**src/rtl/bram_table_writer_pkg.sv**
```systemverilog
// Shared definitions for the BRAM table writer/reader pair: FSM state codes and default geometry.
// Latency: n/a (package only).
// Backpressure: n/a.
package bram_table_writer_pkg;

    // Default geometry. It matches the quarter-wave sine table the reader expects.
    localparam int DEF_DEPTH  = 64;
    localparam int DEF_ADDR_W = 8;
    localparam int DEF_DATA_W = 11;

    typedef enum logic [2:0] {
        ST_IDLE   = 3'd0,
        ST_WRITE  = 3'd1,
        ST_VERIFY = 3'd2,
        ST_CHECK  = 3'd3,
        ST_DONE   = 3'd4,
        ST_ERROR  = 3'd5
    } state_e;

    // The checksum holds DEPTH unsigned samples without overflow.
    function automatic int csum_w(input int data_w, input int depth);
        return data_w + $clog2(depth);
    endfunction

endpackage

```
**src/rtl/rd_lat_pipe.sv**
```systemverilog
// Valid shift register that tags BRAM reads. It produces the strobe when the read data returns.
// Latency: out_vld follows in_vld by LAT cycles. any_vld is high while any read is in flight.
// Backpressure: none. It shifts every cycle.
// Ports: clk, rst_n (async, active-low), in_vld (read issued), out_vld (data valid now), any_vld.
module rd_lat_pipe #(
    parameter int LAT = 1
) (
    input  logic clk,
    input  logic rst_n,
    input  logic in_vld,
    output logic out_vld,
    output logic any_vld
);

    logic [LAT-1:0] vld_q;
    logic [LAT-1:0] vld_d;

    always_comb begin
        vld_d    = vld_q << 1;
        vld_d[0] = in_vld;
    end

    always_ff @(posedge clk or negedge rst_n) begin
        if (!rst_n) begin
            vld_q <= '0;
        end else begin
            vld_q <= vld_d;
        end
    end

    assign out_vld = vld_q[LAT-1];
    assign any_vld = |vld_q;

endmodule

```
**src/rtl/bram_table_writer.sv**
```systemverilog
// Loads a DEPTH-entry table into BRAM port A from a valid/ready stream, reads it back and compares checksums.
// Latency: with no stalls, done/error is set 2*DEPTH+READ_LAT+1 cycles after start.
// Backpressure: s_ready is high only in WRITE. Each idle stream cycle delays completion by one cycle.
// Ports: CLK100MHZ/CPU_RESETN; start; s_valid/s_data/s_ready; BRAM port A (ena/wea/addra/dina/douta);
//        busy/done/error status for the sequencer.
module bram_table_writer
    import bram_table_writer_pkg::*;
#(
    parameter int DEPTH    = DEF_DEPTH,
    parameter int ADDR_W   = DEF_ADDR_W,
    parameter int DATA_W   = DEF_DATA_W,
    parameter int READ_LAT = 1
) (
    input  logic              CLK100MHZ,
    input  logic              CPU_RESETN,
    input  logic              start,
    input  logic              s_valid,
    input  logic [DATA_W-1:0] s_data,
    output logic              s_ready,
    output logic              ena,
    output logic [0:0]        wea,
    output logic [ADDR_W-1:0] addra,
    output logic [DATA_W-1:0] dina,
    input  logic [DATA_W-1:0] douta,
    output logic              busy,
    output logic              done,
    output logic              error
);

    localparam int                CSUM_W    = csum_w(DATA_W, DEPTH);
    localparam logic [ADDR_W-1:0] LAST_ADDR = ADDR_W'(DEPTH - 1);

    state_e              state_q, state_d;
    logic [ADDR_W-1:0]   addr_q, addr_d;
    logic [CSUM_W-1:0]   write_sum_q, write_sum_d;
    logic [CSUM_W-1:0]   read_sum_q, read_sum_d;
    logic                rd_issue;
    logic                acc_stb;
    logic                rd_pending;

    rd_lat_pipe #(
        .LAT (READ_LAT)
    ) u_rd_lat_pipe (
        .clk     (CLK100MHZ),
        .rst_n   (CPU_RESETN),
        .in_vld  (rd_issue),
        .out_vld (acc_stb),
        .any_vld (rd_pending)
    );

    always_comb begin
        state_d     = state_q;
        addr_d      = addr_q;
        write_sum_d = write_sum_q;
        read_sum_d  = read_sum_q;
        s_ready     = 1'b0;
        ena         = 1'b0;
        wea         = 1'b0;
        addra       = '0;
        dina        = '0;
        rd_issue    = 1'b0;

        // Read data is accumulated when it returns, whatever the current state.
        if (acc_stb) begin
            read_sum_d = read_sum_q + CSUM_W'(douta);
        end

        case (state_q)
            ST_IDLE, ST_DONE, ST_ERROR: begin
                if (start) begin
                    state_d     = ST_WRITE;
                    addr_d      = '0;
                    write_sum_d = '0;
                    read_sum_d  = '0;
                end
            end
            ST_WRITE: begin
                s_ready = 1'b1;
                if (s_valid) begin
                    ena         = 1'b1;
                    wea         = 1'b1;
                    addra       = addr_q;
                    dina        = s_data;
                    write_sum_d = write_sum_q + CSUM_W'(s_data);
                    if (addr_q == LAST_ADDR) begin
                        addr_d  = '0;
                        state_d = ST_VERIFY;
                    end else begin
                        addr_d = addr_q + 1'b1;
                    end
                end
            end
            ST_VERIFY: begin
                ena      = 1'b1;
                addra    = addr_q;
                rd_issue = 1'b1;
                if (addr_q == LAST_ADDR) begin
                    addr_d  = '0;
                    state_d = ST_CHECK;
                end else begin
                    addr_d = addr_q + 1'b1;
                end
            end
            ST_CHECK: begin
                // An empty pipe means the last sample went into read_sum_q on the previous edge.
                if (!rd_pending) begin
                    state_d = (read_sum_q == write_sum_q) ? ST_DONE : ST_ERROR;
                end
            end
            default: begin
                state_d = ST_IDLE;
            end
        endcase
    end

    always_ff @(posedge CLK100MHZ or negedge CPU_RESETN) begin
        if (!CPU_RESETN) begin
            state_q     <= ST_IDLE;
            addr_q      <= '0;
            write_sum_q <= '0;
            read_sum_q  <= '0;
        end else begin
            state_q     <= state_d;
            addr_q      <= addr_d;
            write_sum_q <= write_sum_d;
            read_sum_q  <= read_sum_d;
        end
    end

    assign busy  = (state_q == ST_WRITE) || (state_q == ST_VERIFY) || (state_q == ST_CHECK);
    assign done  = (state_q == ST_DONE);
    assign error = (state_q == ST_ERROR);

endmodule

```
**config.mk**
```make
export PLATFORM = asap7
export DESIGN_NAME = bram_table_writer
export DESIGN_NICKNAME = d
export VERILOG_FILES = /design/src/rtl/bram_table_writer_pkg.sv /design/src/rtl/rd_lat_pipe.sv /design/src/rtl/bram_table_writer.sv
export SDC_FILE = /design/constraint.sdc
export NUM_CORES = 1
export LEC_CHECK = 0
export BUFFER_PORTS_ARGS = -buffer_cell BUFx2_ASAP7_75t_R
export CORE_UTILIZATION = 41
export CORNER = TC
export DETAILED_ROUTE_END_ITERATION = 6
export GPL_TIMING_DRIVEN = 0
export PLACE_DENSITY = 0.65
export SKIP_LAST_GASP = 1
export SLEW_MARGIN = 10
export SYNTH_ARGS = -nofsm -noshare
export SYNTH_HDL_FRONTEND = slang
export SYNTH_SLANG_ARGS = --single-unit
```
**constraint.sdc**
```tcl
# times in ps, capacitances in fF
create_clock -name CLK100MHZ -period 630 [get_ports CLK100MHZ]
set_clock_uncertainty 15 [all_clocks]
set_input_delay 94.5 -clock CLK100MHZ [delete_from_list [all_inputs] [get_ports CLK100MHZ]]
set_output_delay 94.5 -clock CLK100MHZ [all_outputs]
set_load 3 [all_outputs]
```
### Word-level counts from Yosys, hierarchy flattened

Index checks and enable logic that the tools add are counted.
W data, S select, Z words.

| word-level totals | value |
|---|---|
| flip-flop bits (word level) | 46 |
| input bits | 26 |
| output and inout bits | 25 |
| word-level logic and storage cells | 55 |

| operators by class | value |
|---|---|
| add/sub/neg operators | 3 |
| equal/unequal tests | 12 |
| mux-type cells | 26 |
| reductions and logical operators | 9 |

Operators with widths:

| kind | count |
|---|---|
| $mux W17 | 5 |
| $add A17 B11 Y17 | 2 |
| $pmux W17 S2 | 1 |
| $mux W8 | 4 |
| $pmux W8 S3 | 1 |
| $mux W11 | 2 |
| $eq A17 B17 Y1 | 1 |
| $pmux W8 S2 | 1 |
| $mux W3 | 5 |
| $pmux W3 S4 | 1 |
| $ne A2 B2 Y1 const B | 5 |
| $add A8 B1 Y8 const B | 1 |
| $eq A8 B6 Y1 const B | 1 |
| $eq A3 B2 Y1 const B | 2 |
| $eq A3 B3 Y1 const B | 2 |
| $reduce_and A3 Y1 | 2 |
| $mux W1 | 5 |
| $reduce_and A5 Y1 | 1 |
| $eq A3 B1 Y1 const B | 1 |
| $logic_not A3 Y1 | 1 |
| $reduce_bool A3 Y1 | 1 |
| $reduce_or A3 Y1 | 1 |
| $logic_or A1 B1 Y1 | 2 |
| $pmux W1 S2 | 1 |
| $reduce_bool A2 Y1 | 1 |

### Depth between registers and ports, before layout

Gate-level depths: netlist (run 1).

| logic depth | value |
|---|---|
| word-level depth | 4 |
| mapped depth | 10 |
| gate-level depth less buffers | 10 |

### Hierarchy

Synthesis (run 1) repeated with hierarchy kept, for this count alone.

| unflattened totals | value |
|---|---|
| cells, all modules | 432 |
| area total of the unflattened synthesis | 57.504 um^2 |

By module, submodules not included:

| module | instances | cells an instance | area each (um^2) | sequential area each (um^2) |
|---|---|---|---|---|
| bram_table_writer | 1 | 428 | 56.935 | 17.059 |
| rd_lat_pipe | 1 | 4 | 0.569 | 0.379 |

### Worst setup path before layout (run 1)

Ideal clock, no wire load.

| timing path | value |
|---|---|
| kind | reg2out |
| start point | register state_q[2] |
| end point | output port addra[0] |
| data arrival time | 290.3 ps |
| required time | 520.5 ps |
| setup slack | 230.2 ps |
| cell stages (with the launch flop) | 8 |
| path buffers | 2 |
| path through | DFFASRHQNx1 -> INVx2 -> OR4x1 -> BUFx3 -> INVx2 -> NOR2x1 -> BUFx3 -> NOR2x1 |

| on the way | value |
|---|---|
| longest elaborated chain between the ends | 2 |
| elaborated cells on any way between the ends | 3 |
| those cells by class | eq/ne (2); mux (1) |

Ends and longest elaborated chain:

| element | RTL line | text |
|---|---|---|
| start, declared | bram_table_writer.sv:33 | `state_e state_q, state_d;` |
| start signal, assigned | bram_table_writer.sv:123 | `state_q <= state_d;` |
| $eq A3 B2 Y1 / $eq A3 B1 Y1 (equally long branches) | bram_table_writer.sv:68 | `case (state_q)` |
| $pmux W8 S2 (*) | bram_table_writer.sv:68 |  |
| end, declared | bram_table_writer.sv:22 | `output logic [ADDR_W-1:0] addra,` |

Every way passes the cells marked *; elsewhere a longest branch is shown, timed or not.

### Final worst setup path (run 1)

| timing path | value |
|---|---|
| start point | register state_q[2] |
| end point | output port addra[4] |

The elaborated chain is that of the path after synthesis.

==> results of run 1 <==
==> per-layer routing <==
layer / GRT usage / wire length (µm) / vias up
M7: 0 / 0 / -
M6: 0 / 0 / 0
M5: 0.0185 / 34 / 0
M4: 0.0160 / 81 / 39
M3: 0.150 / 551 / 210
M2: 0.168 / 448 / 2252
M1: - / - / 1574
==> path summary, 6_finish.rpt <==
path	depth (start not counted)	endpoint	slack, ps
min reg2reg	1	write_sum_q[1]	47
max in group asynchronous	1	read_sum_q[15]	502
max reg2reg	8	write_sum_q[16]	223
min in group asynchronous	1	write_sum_q[8]	52
min	1	write_sum_q[1]	47
max	8	addra[4]	116
==> final cells by class <==
cell class | instances | area [µm²] | share of cell area
sequential | 46 | 17.4 | 0.268
inverter | 45 | 2.01 | 0.0309
clock inverter | 1 | 0.0875 | 0.00134
clock buffer | 7 | 0.889 | 0.0136
buffer | 14 | 1.14 | 0.0175
tie | 46 | 2.01 | 0.0309
tap | 86 | 2.51 | 0.0385
multi-input combinational | 312 | 35.4 | 0.544
timing repair buffer | 50 | 3.65 | 0.0559
==> kinds of logic (layout without fill, tap and decap cells) <==
kind of cell / count (synthesis) / in the layout / share of synthesized area
simple gates: 148 / 148 / 0.237
xor+xnor: 56 / 56 / 0.160
compound gates: 88 / 88 / 0.185
fa+ha+maj: 20 / 20 / 0.0494
other cells: 1 / 46 / 0.000780
buf+inv: 59 / 117 / 0.0562
flops: 46 / 46 / 0.311
==> metrics by stage <==
stage / cells / utilization / power, mW
2_1_floorplan: 463 / - / 0.448
3_3_place_gp: 599 / 0.474 / 0.497
3_5_place_dp: 599 / 0.474 / 0.500
4_1_cts: 607 / 0.481 / 0.557
5_1_grt: 607 / 0.481 / 0.577
6_report: 607 / 0.481 / 0.555
==> state kept, by name, summed over array words and instances, names as in the netlist <==
signal	count
write_sum_q	17
read_sum_q	17
u_rd_lat_pipe.any_vld	1
state_q	3
addr_q	8
==> power by group through the flow <==
stage / combinational (mW) / sequential [mW] / clock (mW)
floorplan: 0.305 / 0.143 / 0
global placement: 0.347 / 0.150 / 0
detailed placement: 0.350 / 0.150 / 0
CTS: 0.352 / 0.148 / 0.0573
global route: 0.368 / 0.150 / 0.0593
finish: 0.351 / 0.148 / 0.0567
==> cell usage after synthesis, types with 10 or more instances <==
master,n
XOR2x2_ASAP7_75t_R,31
NAND2x1_ASAP7_75t_R,15
NOR2x1_ASAP7_75t_R,28
AND2x2_ASAP7_75t_R,23
OAI21x1_ASAP7_75t_R,18
BUFx2_ASAP7_75t_R,10
INVx1_ASAP7_75t_R,42
DFFASRHQNx1_ASAP7_75t_R,46
OR2x2_ASAP7_75t_R,11
AND3x1_ASAP7_75t_R,29
OR3x1_ASAP7_75t_R,28
XNOR2x2_ASAP7_75t_R,25
MAJx2_ASAP7_75t_R,18
OA21x2_ASAP7_75t_R,16
AO21x1_ASAP7_75t_R,23
==> insert_results.sql, run 1 <==
INSERT INTO impl_metrics (metric_group, metric, value, unit) VALUES
('run_status', 'run_status', 'finished, final reports clean', ''),
('timing', 'finalSetupViolations', '0', ''),
('floorplanning', 'initial_core_utilization', '0.414', ''),
('timing', 'finalMaxSlewViolations', '0', ''),
('timing', 'final.min_clock_period', '514', 'ps'),
('route', 'drt_pass1_iterations', '4', ''),
('finish', 'drive_gt1_frac', '0.411', ''),
('power_and_ir_drop', 'comb_power_share', '0.632', ''),
('place', 'dp_hpwl', '875', 'µm'),
('finish', 'net_count_final', '548', ''),
('timing', 'slew_headroom', '0.332', ''),
('logic_synthesis', 'ys_warn_count', '1', ''),
('timing', 'rsz_0062_raised_after_global_routing', 'no', ''),
('logic_synthesis', 'synth_largest_area_cell', 'DFFASRHQNx1_ASAP7_75t_R', ''),
('logic_synthesis', 'synth_top_area_share', '0.311', ''),
('timing', 'maxClockFrequency', '1.94', 'GHz'),
('worst_hold_path', 'worst_hold_startpoint', 'write_sum_q[1]', ''),
('global_routing', 'grtUsageTotal', '0.0727', ''),
('worst_setup_path', 'crit_path_cell_trace', 'INVx2 > OR4x1 > BUFx3 > INVx2 > NOR2x1 > BUFx3 > NOR2x1 > BUFx2', ''),
('power_and_ir_drop', 'power_switching_share', '0.428', ''),
('floorplanning', 'fp.dieH', '13.7', 'µm'),
('power_and_ir_drop', 'clock_power_share', '0.102', ''),
('logic_synthesis', 'synth_cell_types', '37', ''),
('logic_synthesis', 'syn-mean-instance-area', '0.134', 'µm²'),
('place', 'numPortBuffers', '50', ''),
('worst_setup_path', 'regToRegStartpoint', 'state_q[2]', ''),
('route', 'wl_per_cell', '1.84', 'µm'),
('route', 'remaining_drc_errors', '0', ''),
('run', 'cap_violations', '0', ''),
('timing', 'holdWs', '47.0', 'ps'),
('worst_setup_path', 'worstSetupStartpoint', 'state_q[2]', ''),
('worst_setup_path', 'worstPathBufferInverterCount', '5', ''),
('finish', 'final.fill_count', '742', ''),
('clock_tree', 'cts_made_buffers', '5', ''),
('timing', 'setup-tns-final', '0', 'ps'),
('route', 'dr.first_iter.drc_count', '64', ''),
('place', 'dp_worst_setup_slack', '168', 'ps'),
('clock_tree', 'clk_pin_slew_worst_paths', '27', 'ps'),
('worst_setup_path', 'critical-path-max-stage-delay', '88', 'ps'),
('floorplanning', 'die_x', '13.7', 'µm'),
('route', 'vias_per_instance', '6.71', ''),
('finish', 'area_growth_syn_to_layout', '16.2', '%'),
('timing', 'worst_slack', '116', 'ps'),
('worst_hold_path', 'hold_class', 'register to register', ''),
('clock_tree', 'clock_sink_count', '46', ''),
('floorplanning', 'floorplan.core_area', '135', 'µm²'),
('power_and_ir_drop', 'total_switching_power', '238', 'µW'),
('logic_synthesis', 'seq_area_frac_synth', '0.311', ''),
('clock_tree', 'postCtsHoldBufs', '0', ''),
('floorplanning', 'design.die.area', '187', 'µm²'),
('logic_synthesis', 'synth_instances', '418', ''),
('clock_tree', 'cts_htree_levels', '2', ''),
('finish', 'commonest_cells_after_routing_fill_and_taps_aside', 'BUFx2_ASAP7_75t_R, DFFASRHQNx1_ASAP7_75t_R, TIEHIx1_ASAP7_75t_R', ''),
('worst_setup_path', 'crit_path_max_fanout', '10', ''),
('worst_setup_path', 'path_class', 'register to primary output', ''),
('route', 'routed-via-count', '4075', ''),
('worst_setup_path', 'critical_path.startpoint_type', 'register', ''),
('floorplanning', 'placement_rows', '43', ''),
('clock_tree', 'worst_skew_pair.late_latency', '58', 'ps'),
('timing', 'tightest_slew', '214', 'ps'),
('finish', 'final_design_area_no_fill', '65.2', 'µm²'),
('worst_setup_path', 'worst_path_max_delay_cell', 'DFFASRHQNx1_ASAP7_75t_R', ''),
('place', 'weighted_congestion_reported_at_the_end_of_routability_driven_placement', '0.542', ''),
('logic_synthesis', 'syn-cell-area', '56.1', 'µm²'),
('worst_setup_path', 'worstPathArrival', '405', 'ps'),
('power_and_ir_drop', 'peakVddDrop', '2.37', 'mV'),
('global_routing', 'congestion_overflow_gr', '0', ''),
('timing', 'finalHoldViolCount', '0', ''),
('clock_tree', 'tritoncts_clock_tree', 'built', ''),
('clock_tree', 'clockRootBuffer', 'BUFx4_ASAP7_75t_R', ''),
('logic_synthesis', 'synth-main-ff-cell', 'DFFASRHQNx1_ASAP7_75t_R', '');
Power figures use the tool's default switching activity.
==> inputs of run 2 (changes only) <==
--- a/config.mk
+++ b/config.mk
@@ -10,7 +10,7 @@
 export CORNER = TC
 export DETAILED_ROUTE_END_ITERATION = 6
 export GPL_TIMING_DRIVEN = 0
-export PLACE_DENSITY = 0.65
+export PLACE_DENSITY = 0.67
 export SKIP_LAST_GASP = 1
 export SLEW_MARGIN = 10
 export SYNTH_ARGS = -nofsm -noshare
==> constraint.sdc (replaced) <==
# times in ps, capacitances in fF
create_clock -name CLK100MHZ -period 453 [get_ports CLK100MHZ]
set_clock_uncertainty 15 [all_clocks]
set_input_delay 67.95 -clock CLK100MHZ [delete_from_list [all_inputs] [get_ports CLK100MHZ]]
set_output_delay 67.95 -clock CLK100MHZ [all_outputs]
set_load 3 [all_outputs]
==> run 2 against run 1 <==
Die area unchanged. Design area rose by 0.31%. Clock power is 37% higher.
==> insert_results.sql, run 2 (synthesis gave the netlist of run 1 again) <==
INSERT INTO impl_metrics (metric_group, metric, value, unit) VALUES
('run_status', 'run_status', 'finished, final reports clean', ''),
('worst_setup_path', 'critical_path.startpoint_type', 'register', ''),
('run', 'cap_violations', '0', ''),
('route', 'remaining_drc_errors', '0', ''),
('finish', 'commonest_cells_after_routing_fill_and_taps_aside', 'BUFx2_ASAP7_75t_R, DFFASRHQNx1_ASAP7_75t_R, TIEHIx1_ASAP7_75t_R', ''),
('clock_tree', 'cts_made_buffers', '5', ''),
('worst_setup_path', 'cpMostUsedCell', 'BUFx4f_ASAP7_75t_R', ''),
('place', 'numPortBuffers', '50', ''),
('finish', 'seq_area', '17.4', 'µm²'),
('power_and_ir_drop', 'p_leak', '47.7', 'nW'),
('place', 'dp_hpwl', '863', 'µm'),
('clock_tree', 'cts_htree_levels', '2', ''),
('timing', 'finalMaxSlewViolations', '0', ''),
('timing', 'maxClockFrequency', '2.30', 'GHz'),
('floorplanning', 'fp.dieH', '13.7', 'µm'),
('worst_setup_path', 'crit_path_max_fanout', '10', ''),
('finish', 'final_design_area_no_fill', '65.4', 'µm²'),
('finish', 'utilization', '0.483', ''),
('timing', 'holdWs', '20.5', 'ps'),
('clock_tree', 'tritoncts_clock_tree', 'built', ''),
('worst_setup_path', 'worstPathArrival', '352', 'ps'),
('route', 'routed-via-count', '4055', ''),
('finish', 'net_count_final', '549', ''),
('worst_setup_path', 'crit_required', '370', 'ps'),
('worst_setup_path', 'path_class', 'register to primary output', ''),
('floorplanning', 'floorplan.core_area', '135', 'µm²'),
('clock_tree', 'clk_pin_slew_worst_paths', '27', 'ps'),
('worst_setup_path', 'critical-path-max-stage-delay', '61', 'ps'),
('route', 'wl_per_cell', '1.83', 'µm'),
('floorplanning', 'boundaryPins', '51', ''),
('place', 'place_area', '64.2', 'µm²'),
('timing', 'finalSetupViolations', '0', ''),
('power_and_ir_drop', 'peakVddDrop', '3.32', 'mV'),
('finish', 'ant_diodes', '0', ''),
('floorplanning', 'initial_core_utilization', '0.414', ''),
('finish', 'area_growth_syn_to_layout', '16.6', '%'),
('floorplanning', 'die_x', '13.7', 'µm'),
('finish', 'multi_input_area', '35.5', 'µm²'),
('finish', 'layout_commonest_cell', 'BUFx2_ASAP7_75t_R', ''),
('route', 'wl_m4', '66', 'µm'),
('route', 'wl_m3', '569', 'µm'),
('worst_setup_path', 'worst_path_max_delay_cell', 'DFFASRHQNx1_ASAP7_75t_R', ''),
('route', 'final_antenna_net_count', '0', ''),
('power_and_ir_drop', 'power_density', '11900', 'nW/µm²'),
('timing', 'rsz_0062_raised_after_global_routing', 'no', ''),
('clock_tree', 'max-clock-path-buffers', '2', ''),
('clock_tree', 'clockRootBuffer', 'BUFx4_ASAP7_75t_R', ''),
('floorplanning', 'design.die.area', '187', 'µm²'),
('finish', 'final.fill_count', '712', ''),
('timing', 'worst_slack', '18.0', 'ps'),
('route', 'dr.first_iter.drc_count', '85', ''),
('global_routing', 'wire_length_of_the_first_global_routing_pass', '1800', 'µm'),
('route', 'wl', '1110', 'µm'),
('finish', 'layout_top_registers', 'read_sum_q: 17 flops, write_sum_q: 17 flops, addr_q: 8 flops', ''),
('power_and_ir_drop', 'post_route_total_power', '775', 'µW'),
('worst_hold_path', 'hold_class', 'input port to register', ''),
('timing', 'tightest_slew', '228', 'ps'),
('timing', 'setup-tns-final', '0', 'ps'),
('timing', 'final.min_clock_period', '435', 'ps'),
('place', 'dp_worst_setup_slack', '37.5', 'ps'),
('global_routing', 'congestion_overflow_gr', '0', ''),
('finish', 'instances_no_fill', '608', ''),
('clock_tree', 'clock_sink_count', '46', ''),
('route', 'vias_per_instance', '6.67', ''),
('place', 'post-place-cells', '599', ''),
('floorplanning', 'placement_rows', '43', ''),
('route', 'route.layer.m2.wl', '434', 'µm'),
('timing', 'slew_headroom', '0.287', ''),
('timing', 'finalHoldViolCount', '0', ''),
('clock_tree', 'worst_skew_pair.late_latency', '58', 'ps'),
('global_routing', 'maximum_number_of_pins_on_one_net_before_global_route_repair', '47', ''),
('place', 'weighted_congestion_reported_at_the_end_of_routability_driven_placement', '0.556', ''),
('worst_setup_path', 'crit_path_cell_trace', 'BUFx6f > INVx2 > OR4x1 > BUFx4f > INVx3 > NOR2x2 > BUFx4f > NOR2x1 > BUFx2', ''),
('finish', 'drive_gt1_frac', '0.414', ''),
('global_routing', 'first_global_vias', '3931', ''),
('route', 'drt_pass1_iterations', '3', ''),
('global_routing', 'grtUsageTotal', '0.0722', ''),
('timing', 'timing.final.crit_share', '0.960', ''),
('worst_setup_path', 'worst_setup_path_end_kind', 'primary output', '');
[run 2: cell types whose count changed in the layout (fill, tap and decap cells not counted)]
cell | previous run | this run
BUFx4f_ASAP7_75t_R | 0 | 2
BUFx2_ASAP7_75t_R | 60 | 61
BUFx3_ASAP7_75t_R | 3 | 2
INVx2_ASAP7_75t_R | 3 | 2
INVx3_ASAP7_75t_R | 0 | 1
INVx4_ASAP7_75t_R | 1 | 0
NOR2x1_ASAP7_75t_R | 28 | 27
NOR2x2_ASAP7_75t_R | 0 | 1
[run 2: area by class of cell]
cell class | count | area share
plain buffers | 14 | 0.0183
tie cells | 46 | 0.0308
repair buffers | 51 | 0.0571
inverters | 45 | 0.0310
flip-flops and latches | 46 | 0.267
clock buffers | 8 | 0.0147
well taps | 86 | 0.0384
multi-input cells | 312 | 0.543
[run 2: routing by layer]
layer / track usage / vias up / share of wire
M1: - / 1576 / -
M2: 0.161 / 2244 / 0.39
M3: 0.154 / 192 / 0.51
M4: 0.0131 / 43 / 0.059
M5: 0.0213 / 0 / 0.036
M6: 0 / 0 / 0
M7: 0 / - / 0
[run 2: what timing repair did]
action                     CTS  global route
pin swaps                    0             0
hold buffers                 0             0
setup endpoints to repair    7             7
setup buffers                1             0
resized for setup            1             3
[run 2: worst paths after layout]
check,startpoint,endpoint,slack [ps],cells after the start
setup / recovery,state_q[1],addra[3],18,9
hold / removal,s_valid,write_sum_q[7],20,2
setup reg to reg,read_sum_q[0],read_sum_q[16],48,10
hold reg to reg,write_sum_q[1],write_sum_q[1],49,1
max in group asynchronous,CPU_RESETN,read_sum_q[11],343,1
min in group asynchronous,CPU_RESETN,write_sum_q[6],22,1
[run 2: worst max-delay path: cells and delay by family, from the launching register on]
kind | cells | cell delay, ps
buf+inv | 6 | 148
simple gates | 3 | 81
flops | 1 | 61
[run 2: power breakdown]
group / leakage [nW] / switching, mW / internal (mW) / total (mW)
clock network: 1.21 / 0.0389 / 0.0388 / 0.0777
registers: 7.14 / 0.0535 / 0.150 / 0.203
logic: 39.4 / 0.238 / 0.257 / 0.494
total: 47.7 / 0.330 / 0.445 / 0.775
==> inputs of run 3 (changes only) <==
--- a/config.mk
+++ b/config.mk
@@ -5,7 +5,7 @@
 export SDC_FILE = /design/constraint.sdc
 export NUM_CORES = 1
 export LEC_CHECK = 0
-export BUFFER_PORTS_ARGS = -buffer_cell BUFx2_ASAP7_75t_R
+export BUFFER_PORTS_ARGS = -buffer_cell BUFx4_ASAP7_75t_R
 export CORE_UTILIZATION = 41
 export CORNER = TC
 export DETAILED_ROUTE_END_ITERATION = 6
==> run 3 against run 2 <==
Core utilization increased by 0.87 points. Highest routed layer unchanged. Critical endpoint unchanged. Wire length shrank 0.54%. Final cell count is 0.33% lower.
==> insert_results.sql, run 3 (synthesis gave the netlist of run 1 again) <==
INSERT INTO impl_metrics (metric_group, metric, value, unit) VALUES
('worst_hold_path', 'hold_class', 'input port to async pin', ''),
('power_and_ir_drop', 'peakVddDrop', '3.52', 'mV'),
('timing', 'timing.final.crit_share', '0.970', ''),
('route', 'wl', '1100', 'µm'),
('finish', 'net_count_final', '549', ''),
('finish', 'layout_top_registers', 'read_sum_q: 17 flops, write_sum_q: 17 flops, addr_q: 8 flops', ''),
('finish', 'area_growth_syn_to_layout', '18.7', '%'),
('power_and_ir_drop', 'power_density', '11600', 'nW/µm²'),
('worst_setup_path', 'regToRegStartpoint', 'read_sum_q[0]', ''),
('clock_tree', 'cts_htree_levels', '2', ''),
('worst_setup_path', 'path_class', 'register to primary output', ''),
('timing', 'worst_slack', '13.6', 'ps'),
('floorplanning', 'boundaryPins', '51', ''),
('clock_tree', 'clock_sink_count', '46', ''),
('finish', 'drive_gt1_frac', '0.412', ''),
('route', 'wl_m4', '72', 'µm'),
('finish', 'layout_commonest_cell', 'BUFx4_ASAP7_75t_R', ''),
('route', 'final_antenna_net_count', '0', ''),
('clock_tree', 'max-clock-path-buffers', '2', ''),
('route', 'wl_m3', '585', 'µm'),
('global_routing', 'maximum_number_of_pins_on_one_net_before_global_route_repair', '47', ''),
('place', 'post-place-cells', '599', ''),
('floorplanning', 'design.die.area', '187', 'µm²'),
('clock_tree', 'worst_skew_pair.late_latency', '57', 'ps'),
('worst_setup_path', 'crit_required', '370', 'ps'),
('power_and_ir_drop', 'comb_power_share', '0.654', ''),
('clock_tree', 'postCtsHoldBufs', '0', ''),
('power_and_ir_drop', 'p_int', '445', 'µW'),
('global_routing', 'grtUsageTotal', '0.0725', ''),
('timing', 'setup-tns-final', '0', 'ps'),
('clock_tree', 'clockRootBuffer', 'BUFx4_ASAP7_75t_R', ''),
('run', 'cap_violations', '0', ''),
('power_and_ir_drop', 'power_switching_share', '0.424', ''),
('worst_setup_path', 'critical_path.startpoint_type', 'register', ''),
('floorplanning', 'fp.dieH', '13.7', 'µm'),
('timing', 'slew_headroom', '0.612', ''),
('clock_tree', 'tritoncts_clock_tree', 'built', ''),
('run_status', 'run_status', 'finished, final reports clean', ''),
('floorplanning', 'die_x', '13.7', 'µm'),
('worst_setup_path', 'worst_setup_path_end_kind', 'primary output', ''),
('timing', 'rsz_0062_raised_after_global_routing', 'no', ''),
('finish', 'ant_diodes', '0', ''),
('power_and_ir_drop', 'total_switching_power', '327', 'µW'),
('finish', 'commonest_cells_after_routing_fill_and_taps_aside', 'BUFx4_ASAP7_75t_R, DFFASRHQNx1_ASAP7_75t_R, TIEHIx1_ASAP7_75t_R', ''),
('timing', 'maxClockFrequency', '2.28', 'GHz'),
('floorplanning', 'floorplan.core_area', '135', 'µm²'),
('power_and_ir_drop', 'p_leak', '50.7', 'nW'),
('global_routing', 'first_global_vias', '3901', ''),
('worst_setup_path', 'r2r_cells', '10', ''),
('global_routing', 'wire_length_of_the_first_global_routing_pass', '1820', 'µm'),
('power_and_ir_drop', 'seq_power_share', '0.263', ''),
('place', 'weighted_congestion_reported_at_the_end_of_routability_driven_placement', '0.555', ''),
('timing', 'finalMaxSlewViolations', '0', ''),
('timing', 'final.min_clock_period', '439', 'ps'),
('worst_setup_path', 'worstPathArrival', '356', 'ps'),
('worst_setup_path', 'crit_path_max_fanout', '10', ''),
('floorplanning', 'initial_core_utilization', '0.414', ''),
('finish', 'instances_no_fill', '606', ''),
('place', 'dp_hpwl', '874', 'µm'),
('route', 'vias_per_instance', '6.72', ''),
('route', 'wl_per_cell', '1.82', 'µm'),
('route', 'dr.first_iter.drc_count', '79', ''),
('route', 'drt_pass1_iterations', '4', ''),
('clock_tree', 'cts_made_buffers', '5', ''),
('timing', 'finalSetupViolations', '0', ''),
('global_routing', 'congestion_overflow_gr', '0', ''),
('route', 'routed-via-count', '4071', ''),
('floorplanning', 'placement_rows', '43', ''),
('place', 'numPortBuffers', '50', ''),
('power_and_ir_drop', 'clock_power_share', '0.082', ''),
('timing', 'finalHoldViolCount', '0', ''),
('power_and_ir_drop', 'post_route_total_power', '772', 'µW'),
('worst_setup_path', 'timing.rr.end', 'read_sum_q[16]', ''),
('clock_tree', 'clk_pin_slew_worst_paths', '24', 'ps'),
('worst_setup_path', 'worst-r2r-setup-slack', '52', 'ps'),
('timing', 'tightest_slew', '124', 'ps'),
('place', 'dp_worst_setup_slack', '34.6', 'ps'),
('route', 'route.layer.m2.wl', '411', 'µm'),
('route', 'remaining_drc_errors', '0', '');
[run 3: cell types whose count changed in the layout (fill, tap and decap cells not counted), sizes merged]
cell	change
BUF	-2
[run 3: area by class of cell]
| type | instances | area (µm²) |
|---|---|---|
| Inverter | 45 | 2.03 |
| Tie cell | 46 | 2.01 |
| Fill cell | 745 | 68.9 |
| Timing Repair Buffer | 51 | 5.19 |
| Sequential cell | 46 | 17.4 |
| Clock buffer | 6 | 0.685 |
| Multi-Input combinational cell | 312 | 35.5 |
| Tap cell | 86 | 2.51 |
| Buffer | 14 | 1.20 |
[run 3: power by group through the flow]
stage | clock network, mW | logic [mW] | registers [mW]
after floorplan | 0 | 0.424 | 0.199
after global placement | 0 | 0.494 | 0.209
after detailed placement | 0 | 0.498 | 0.209
after CTS | 0.0649 | 0.504 | 0.204
after global routing | 0.0681 | 0.528 | 0.207
final | 0.0637 | 0.505 | 0.203
[run 3: through the flow]
step	cell area, µm²	hold WS (ps)	utilization
3_5_place_dp	65.6	50.0	0.485
3_3_place_gp	65.6	50.0	0.485
5_1_grt	66.5	9.35	0.491
6_report	66.5	8.09	0.491
4_1_cts	66.5	12.6	0.491
2_1_floorplan	58.0	31.8	-
[run 3: worst max-delay path by stage]
stage | depth (start not counted) | from | end
final | 9 | state_q[1] | addra[3]
after detailed placement | 8 | state_q[2] | addra[6]
after global placement | 8 | state_q[2] | addra[6]
after floorplan | 8 | state_q[2] | write_sum_q[16]
after global routing | 9 | state_q[1] | addra[3]
after CTS | 9 | state_q[1] | addra[6]
[run 3: what timing repair did]
action / CTS / global route
resized for setup: 2 / 2
setup buffers: 1 / 0
setup endpoints to repair: 7 / 7
pin swaps: 0 / 0
hold endpoints to repair: 0 / 0
[run 3: worst max-delay path: stages (launching register included)]
cell and delay (ps):
DFFASRHQNx1_ASAP7_75t_R 62, BUFx6f_ASAP7_75t_R 24, INVx2_ASAP7_75t_R 11, OR4x1_ASAP7_75t_R 49, BUFx4f_ASAP7_75t_R 35, INVx3_ASAP7_75t_R 22
NOR2x2_ASAP7_75t_R 19, BUFx4f_ASAP7_75t_R 30, NOR2x1_ASAP7_75t_R 13, BUFx4_ASAP7_75t_R 28
[run 3: metal layers]
layer	share of wire	up-vias	GRT usage
M7	0	-	0
M6	0	0	0
M5	0.031	0	0.0196
M4	0.065	45	0.0146
M3	0.53	217	0.161
M2	0.37	2235	0.155
M1	-	1574	-
